--- src/rtl/instruction_fetch.sv ---
// rtl/instruction_fetch.sv - two-stage instruction fetch with branch, halt and stall handling
module instruction_fetch #(
    parameter int         PC_W      = 10,
    parameter logic [8:0] NOP_INSTR = 9'b110110000
) (
    input  logic            clk,
    input  logic            rst_n,
    input  logic            start,
    input  logic [PC_W-1:0] start_addr,
    input  logic            halt,
    input  logic            stall,
    input  logic            branch_taken,
    input  logic [PC_W-1:0] branch_target,
    output logic [PC_W-1:0] imem_addr,
    input  logic [8:0]      imem_data,
    output logic [8:0]      instruction_out,
    output logic            instr_valid,
    output logic [PC_W-1:0] pc_out,
    output logic            running,
    output logic            done,
    output logic [15:0]     cycle_count
);

    typedef enum logic [1:0] {IDLE, RUN, HALTED} state_t;

    state_t          state_q, state_d;
    logic [PC_W-1:0] pc_q, pc_d;
    logic            s1_v_q, s1_v_d;
    logic [PC_W-1:0] tag_q, tag_d;
    logic            hold_q, hold_d;
    logic [8:0]      s1_data_q, s1_data_d;
    logic [8:0]      instr_q, instr_d;
    logic            valid_q, valid_d;
    logic [PC_W-1:0] pc_out_q, pc_out_d;
    logic [15:0]     cycle_q, cycle_d;

    always_comb begin
        state_d   = state_q;
        pc_d      = pc_q;
        s1_v_d    = s1_v_q;
        tag_d     = tag_q;
        hold_d    = hold_q;
        s1_data_d = s1_data_q;
        instr_d   = instr_q;
        valid_d   = valid_q;
        pc_out_d  = pc_out_q;
        cycle_d   = cycle_q;
        case (state_q)
            IDLE, HALTED: begin
                if (start) begin
                    state_d = RUN;
                    pc_d    = start_addr;
                    s1_v_d  = 1'b0;
                    hold_d  = 1'b0;
                    cycle_d = 16'd0;
                end
            end
            RUN: begin
                cycle_d = (cycle_q == 16'hFFFF) ? cycle_q : cycle_q + 16'd1;
                if (branch_taken) begin
                    pc_d    = branch_target;
                    s1_v_d  = 1'b0;
                    hold_d  = 1'b0;
                    valid_d = 1'b0;
                    instr_d = NOP_INSTR;
                end else if (halt) begin
                    state_d = HALTED;
                    s1_v_d  = 1'b0;
                    hold_d  = 1'b0;
                    valid_d = 1'b0;
                    instr_d = NOP_INSTR;
                end else if (stall) begin
                    // The ROM keeps reading pc_q while stalled, so park the word
                    // that belongs to the stage-1 tag on the first stalled edge.
                    if (!hold_q) begin
                        hold_d    = 1'b1;
                        s1_data_d = imem_data;
                    end
                end else begin
                    pc_d     = pc_q + PC_W'(1);
                    s1_v_d   = 1'b1;
                    tag_d    = pc_q;
                    hold_d   = 1'b0;
                    valid_d  = s1_v_q;
                    pc_out_d = tag_q;
                    instr_d  = s1_v_q ? (hold_q ? s1_data_q : imem_data) : NOP_INSTR;
                end
            end
            default: state_d = IDLE;
        endcase
    end

    always_ff @(posedge clk) begin
        if (!rst_n) begin
            state_q   <= IDLE;
            pc_q      <= '0;
            s1_v_q    <= 1'b0;
            tag_q     <= '0;
            hold_q    <= 1'b0;
            s1_data_q <= NOP_INSTR;
            instr_q   <= NOP_INSTR;
            valid_q   <= 1'b0;
            pc_out_q  <= '0;
            cycle_q   <= 16'd0;
        end else begin
            state_q   <= state_d;
            pc_q      <= pc_d;
            s1_v_q    <= s1_v_d;
            tag_q     <= tag_d;
            hold_q    <= hold_d;
            s1_data_q <= s1_data_d;
            instr_q   <= instr_d;
            valid_q   <= valid_d;
            pc_out_q  <= pc_out_d;
            cycle_q   <= cycle_d;
        end
    end

    assign imem_addr       = pc_q;
    assign instruction_out = instr_q;
    assign instr_valid     = valid_q;
    assign pc_out          = pc_out_q;
    assign running         = (state_q == RUN);
    assign done            = (state_q == HALTED);
    assign cycle_count     = cycle_q;

endmodule

--- config.mk ---
export PLATFORM = asap7
export DESIGN_NAME = instruction_fetch
export DESIGN_NICKNAME = d
export VERILOG_FILES = /design/src/rtl/instruction_fetch.sv
export SDC_FILE = /design/constraint.sdc
export NUM_CORES = 1
export LEC_CHECK = 0
export ABC_AREA = 1
export ABC_CLOCK_PERIOD_IN_PS = 350
export BUFFER_PORTS_ARGS = -buffer_cell BUFx2_ASAP7_75t_R
export CAP_MARGIN = 20
export CORE_UTILIZATION = 45
export CORNER = WC
export CTS_BUF_LIST = BUFx8_ASAP7_75t_R BUFx16f_ASAP7_75t_R
export CTS_CLUSTER_DIAMETER = 40
export CTS_CLUSTER_SIZE = 20
export DETAILED_ROUTE_END_ITERATION = 10
export PLACE_DENSITY = 0.81
export SYNTH_ARGS = -nofsm -noshare
export SYNTH_HDL_FRONTEND = slang
export SYNTH_SLANG_ARGS = --single-unit
--- constraint.sdc ---
# times in ps, capacitances in fF
create_clock -name clk -period 350 [get_ports clk]
set_clock_uncertainty 5 [all_clocks]
set_input_delay 87.5 -clock clk [delete_from_list [all_inputs] [get_ports clk]]
set_output_delay 87.5 -clock clk [all_outputs]
set_load 1 [all_outputs]
==> results of run 1 <==
## synth_stat cells
| master | number | area (um2) |
|---|---|---|
| AND4x1 | 1 | 0.102 |
| BUFx2 | 16 | 1.17 |
| AO22x1 | 1 | 0.131 |
| AND2x2 | 20 | 1.75 |
| BUFx3 | 5 | 0.437 |
| NOR2x2 | 6 | 0.875 |
| NOR3x1 | 2 | 0.321 |
| INVx1 | 54 | 2.36 |
| OAI22x1 | 3 | 0.437 |
| INVx2 | 11 | 0.642 |
| OAI21x1 | 28 | 3.27 |
| NAND3x1 | 4 | 0.642 |
| BUFx6f | 1 | 0.146 |
| AOI21x1 | 62 | 7.23 |
| AO21x1 | 59 | 5.16 |
| OR3x1 | 11 | 0.962 |
| NOR2x1 | 49 | 4.29 |
| BUFx12f | 1 | 0.262 |
| OA21x2 | 12 | 1.22 |
| NAND2x2 | 2 | 0.292 |
| XOR2x2 | 3 | 0.481 |
| DFFHQNx1 | 69 | 20.1 |
| NAND2x1 | 45 | 3.94 |
| AND3x1 | 2 | 0.175 |
## what timing repair did
action / CTS / global route
pin swaps: 10 / 21
gates resized for setup: 33 / 43
setup endpoints to repair: 43 / 79
setup buffers: 16 / 16
cloned: 0 / 1
## kinds of logic after synthesis
kind of cell           count (synthesis)  share of synthesized area (%)
AND/OR/NAND/NOR                      142                           23.6
flip-flops                            69                           35.7
buffers and inverters                 88                           8.89
XOR/XNOR                               3                          0.853
AO/OA/AOI/OAI                        165                           30.9
## per-stage QoR
step                hold slack, ps  TNS, ps  std cells
detailed placement            72.4     -242        668
CTS                           42.1     -708        700
finish                        42.9     -869        717
global placement              70.8     -122        668
global route                  42.1    -1715        717
floorplan                     69.1     -347        467
## state kept, by name (all words and copies together), names as in the netlist
register,flops
instr_valid,1
pc_out,10
cycle_count,16
tag_q,10
s1_v_q,1
s1_data_q,9
instruction_out,9
hold_q,1
imem_addr,10
state_q,2
## final cells by class
type	instances	area [um2]
Clock inverter	6	0.758
Clock buffer	10	1.75
Multi-Input combinational cell	310	31.7
Tap cell	82	2.39
Fill cell	625	48.4
Inverter	65	3.40
Sequential cell	69	20.1
Timing Repair Buffer	175	14.6
## power breakdown
part	switching (mW)	internal (mW)	total, mW	leakage (nW)
Sequential	0.00489	0.192	0.198	184
Combinational	0.0486	0.0435	0.0929	795
Clock	0.0760	0.0833	0.159	42.0
Total	0.130	0.319	0.450	1020
## layer usage
layer / part of all wire (%) / vias to the layer above / track usage [%]
M1: - / 1832 / -
M2: 36 / 2324 / 17.9
M3: 52 / 210 / 18.0
M4: 8.3 / 57 / 3.03
M5: 3.8 / 0 / 2.95
M6: 0 / 0 / 0
M7: 0 / - / 0
## critical path: cells and delay by family, from the launching register on
family | cells | cell delay [ps]
simple gates | 1 | 19
flops | 1 | 96
buf+inv | 3 | 94
## worst max path at each step
| stage | startpoint | endpoint | slack, ps | cells past startpoint |
|---|---|---|---|---|
| 2_1_floorplan | cycle_count[0] | cycle_count[7] | -26 | 8 |
| 6_report | state_q[0] | running | -29 | 4 |
| 5_1_grt | state_q[0] | running | -41 | 4 |
| 3_5_place_dp | stall | instruction_out[7] | -14 | 7 |
| 3_3_place_gp | state_q[0] | cycle_count[7] | -8 | 7 |
| 4_1_cts | state_q[0] | imem_addr[6] | -28 | 8 |
==> impl_metrics.env, run 1 <==
export IMPL_run_status="complete, but fails checks"
export IMPL_violations_in_the_final_reports="setup timing"
export IMPL_critical_path_arrival_ps=286
export IMPL_layout_core_utilization_pct=60.7
export IMPL_worst_pin_slew_ps=148
export IMPL_h_tree_depth=3
export IMPL_synth_net_count=502
export IMPL_route_layer_m2_wl_um=441
export IMPL_insertion_delay_ps=77
export IMPL_regToRegEndpoint="instruction_out[2]"
export IMPL_setup_violations=64
export IMPL_synth_register_bits=69
export IMPL_crit_top_cell="BUFx6f"
export IMPL_ff2ff_setup_slack_ps=-27
export IMPL_hold_path_class="input pin to flip-flop"
export IMPL_leakage_nw=1020
export IMPL_flow_area_growth_from_synthesis_pct=32.4
export IMPL_die_width_um=13.2
export IMPL_ant_nets=0
export IMPL_grt_first_pass_wirelength_um=1970
export IMPL_worstReg2RegStart="state_q[0]"
export IMPL_critical_path_endpoint_category="output pin"
export IMPL_placeableCoreArea_um2=123
export IMPL_worstHoldEndpoint="imem_addr[6]"
export IMPL_vdd_ir_drop_worst_uv=3680
export IMPL_design_portCount=83
export IMPL_hold_path_startpoint="start_addr[6]"
export IMPL_global_route_overflow_total=0
export IMPL_post_layout_total_power_mw=0.450
export IMPL_pin_count_of_the_biggest_net_entering_global_routing=35
export IMPL_placedInstanceArea_um2=67.9
export IMPL_report_final_slew_viol_count=0
export IMPL_first_global_vias=4351
export IMPL_global_router_s_overall_resource_usage_pct=8.59
export IMPL_yosysWarnings=1
export IMPL_finalWirelength_um=1220
export IMPL_crit_chain="BUFx3, NOR2x2, BUFx6f, BUFx6f"
export IMPL_cts_made_buffers=9
export IMPL_final_design_area_no_fill_um2=74.7
export IMPL_critical_path_max_stage_delay_ps=96
export IMPL_crit_fanout=4
export IMPL_netlist_instances=467
export IMPL_num_vias=4423
export IMPL_min_period_ps=379
export IMPL_diodes=0
export IMPL_count_of_unresolved_drc_violations_after_routing=0
export IMPL_via_count_normalized_by_instance_count=6.17
export IMPL_clock_tree_from_tritoncts="built"
export IMPL_required_ps=258
export IMPL_min_period_over_period_pct=108
export IMPL_routability_congestion_estimate=0.576
export IMPL_cts_num_sinks=69
export IMPL_worstSetupStartpointType="flip-flop"
export IMPL_fp_dieArea_um2=174
export IMPL_worst_r2r_path_depth=9
export IMPL_pre_cts_ws_ps=-14.2
export IMPL_chipHeight_um=13.2
export IMPL_most_common_layout_cells="124 x BUFx2, 69 x DFFHQNx1, 62 x AOI21x1"
export IMPL_root_buffer="BUFx8"
export IMPL_m3RoutedLength_um=629
export IMPL_final_common_cell="BUFx2"
export IMPL_detailedRoute_firstPassIterationCount=3
export IMPL_critPathKind="flip-flop to output pin"
export IMPL_rsz0062_at_grt="yes"
export IMPL_detailedPlacementHpwl_um=919
export IMPL_synth_cell_type_count=24
export IMPL_synth_cell_area_um2=56.4
export IMPL_m4WireLength_um=101
export IMPL_timing_final_ws_setup_ps=-28.7
export IMPL_fmax_mhz=2640
export IMPL_wirelength_per_cell_um=1.70
export IMPL_clockBufferDepth=2
export IMPL_io_buffers=82
export IMPL_worst_path_max_delay_cell="DFFHQNx1"
export IMPL_layout_nets=665
export IMPL_timing_max_cap_violations=0
export IMPL_final_hold_viol_count=0
export IMPL_slew_headroom_pct=53.7
export IMPL_layout_cell_share_with_drive_strength_beyond_1_pct=42.7
export IMPL_cts_hold_buffers_added=0
export IMPL_clk_transition_reported_paths_ps=25
export IMPL_std_cell_rows=41
export IMPL_floorplan_initialDensity_pct=45.8
export IMPL_seq_area_frac_synth_pct=35.7
export IMPL_drt_iter0_markers=69
export IMPL_hold_depth=3
export IMPL_syn_mean_instance_area_um2=0.121
export IMPL_power_density_nw_per_um2=6020
Power figures use the tool's default switching activity.
==> run 2: changes to the inputs <==
Settings changed: SKIP_CTS_REPAIR_TIMING from default to 1, SLEW_MARGIN from default to 20.
==> run 2 against run 1 <==
  * The flow still finishes with violations (setup timing)
  * Setup slack worse by 0.80 ps
  * Maximum frequency fell by 0.21%
  * Largest power group unchanged
  * Largest cell class unchanged
  * Sequential share of layout area is 0.45 points lower
  * Routed wire length is 1.4% higher
  * Combinational power increased by 2%
  * Final cell count grew 0.70%
==> impl_metrics.env, run 2 (same netlist as run 1, synthesis figures left out) <==
export IMPL_run_status="complete, but fails checks"
export IMPL_violations_in_the_final_reports="setup timing"
export IMPL_report_final_slew_viol_count=0
export IMPL_count_of_unresolved_drc_violations_after_routing=0
export IMPL_finalWirelength_um=1240
export IMPL_first_global_vias=4252
export IMPL_design_portCount=83
export IMPL_multi_input_area_um2=32.5
export IMPL_clk_transition_reported_paths_ps=25
export IMPL_layout_filler_cells=597
export IMPL_wirelength_per_cell_um=1.71
export IMPL_busiest_layer="M2"
export IMPL_global_router_s_overall_resource_usage_pct=8.36
export IMPL_crit_chain="INVx2, BUFx6f, NOR2x2, BUFx3"
export IMPL_post_layout_total_power_mw=0.452
export IMPL_io_buffers=82
export IMPL_layout_nets=670
export IMPL_slew_headroom_pct=53.7
export IMPL_h_tree_depth=3
export IMPL_hold_path_class="input pin to flip-flop"
export IMPL_detailedRoute_firstPassIterationCount=3
export IMPL_std_cell_rows=41
export IMPL_critPathKind="flip-flop to output pin"
export IMPL_worst_pin_slew_ps=148
export IMPL_die_width_um=13.2
export IMPL_worstReg2RegStart="state_q[0]"
export IMPL_floorplan_initialDensity_pct=45.8
export IMPL_detailedPlacementHpwl_um=919
export IMPL_final_common_cell="BUFx2"
export IMPL_clock_tree_from_tritoncts="built"
export IMPL_timing_max_cap_violations=0
export IMPL_fp_dieArea_um2=174
export IMPL_clockBufferDepth=2
export IMPL_hold_path_startpoint="start_addr[9]"
export IMPL_cts_made_buffers=9
export IMPL_placeableCoreArea_um2=123
export IMPL_leakage_nw=1050
export IMPL_largest_register_ff_count=16
export IMPL_timing_final_ws_setup_ps=-29.5
export IMPL_flow_area_growth_from_synthesis_pct=34.7
export IMPL_insertion_delay_ps=76
export IMPL_drt_iter0_markers=84
export IMPL_root_buffer="BUFx8"
export IMPL_most_common_layout_cells="130 x BUFx2, 69 x DFFHQNx1, 62 x AOI21x1"
export IMPL_num_vias=4521
export IMPL_final_hold_viol_count=0
export IMPL_required_ps=258
export IMPL_min_period_over_period_pct=108
export IMPL_vdd_ir_drop_worst_uv=3660
export IMPL_gr_usage_m4_pct=2.98
export IMPL_rsz0062_at_grt="yes"
export IMPL_seqCellArea_um2=20.1
export IMPL_chipHeight_um=13.2
export IMPL_setup_violations=39
export IMPL_min_period_ps=379
export IMPL_routability_congestion_estimate=0.576
export IMPL_critical_path_arrival_ps=287
export IMPL_use_m2_pct=17.5
export IMPL_via_count_normalized_by_instance_count=6.26
export IMPL_pin_count_of_the_biggest_net_entering_global_routing=35
export IMPL_crit_fanout=3
export IMPL_worstSetupStartpointType="flip-flop"
export IMPL_critical_path_endpoint_category="output pin"
export IMPL_layout_core_utilization_pct=61.7
export IMPL_hold_depth=3
export IMPL_grt_first_pass_wirelength_um=1920
export IMPL_global_route_overflow_total=0
export IMPL_diodes=0
export IMPL_critical_path_max_stage_delay_ps=103
export IMPL_fmax_mhz=2640
export IMPL_ant_nets=0
export IMPL_layout_cell_share_with_drive_strength_beyond_1_pct=45.0
export IMPL_cts_num_sinks=69
export IMPL_worst_path_max_delay_cell="DFFHQNx1"
export IMPL_power_density_nw_per_um2=5950
export IMPL_worst_r2r_path_depth=8
export IMPL_cp_startpoint="state_q[0]"
export IMPL_use_m3_pct=17.3
run 2: cell types whose count changed in the layout (fill, tap and decap cells not counted), moves of 2 or more:
cell	before	now
BUFx2	124	130
BUFx3	34	31
BUFx6f	14	18
INVx2	24	19
INVx4	1	3
NAND2x1	37	27
NAND2x2	10	20
NOR2x1	49	46
NOR2x2	6	9
run 2: metrics by stage:
stage | setup WS, ps | std cells | hold slack [ps] | instance area, um2 | setup TNS, ps
floorplan | -26.5 | 467 | 69.1 | 56.7 | -347
global placement | -8.19 | 668 | 70.8 | 67.9 | -122
detailed placement | -14.2 | 668 | 72.4 | 67.9 | -242
CTS | -49.3 | 684 | 42.0 | 70.4 | -408
global route | -40.5 | 722 | 41.6 | 76.0 | -1026
finish | -29.5 | 722 | 42.8 | 76.0 | -470
run 2: report_power, final:
group / internal (mW) / total, mW / switching [mW]
registers: 0.192 / 0.198 / 0.00514
logic: 0.0435 / 0.0945 / 0.0502
clock network: 0.0833 / 0.159 / 0.0761
run 2: cell type report:
cell class              instances  area share [%]
clock buffers                  10            2.30
clock inverters                 6           0.998
inverters                      65            4.66
multi-input cells             310            42.8
flip-flops and latches         69            26.5
well taps                      82            3.15
repair buffers                180            19.6
run 2: worst paths after layout:
check,endpoint,slack (ps)
hold / removal,imem_addr[9],43
setup reg to reg,cycle_count[4],-27
hold reg to reg,s1_data_q[0],72
setup / recovery,done,-29
run 2: metal layers:
metal	part of all wire, %	wire, um
M2	36	446
M5	4.4	54
M3	51	634
M6	0	0
M4	8.1	100
M7	0	0
run 2: critical path, delay by kind of cell (launching register included):
kind                   cells  cell delay [ps]
DFF                        1              103
and+or+nand+nor            1               12
buffers and inverters      3               95
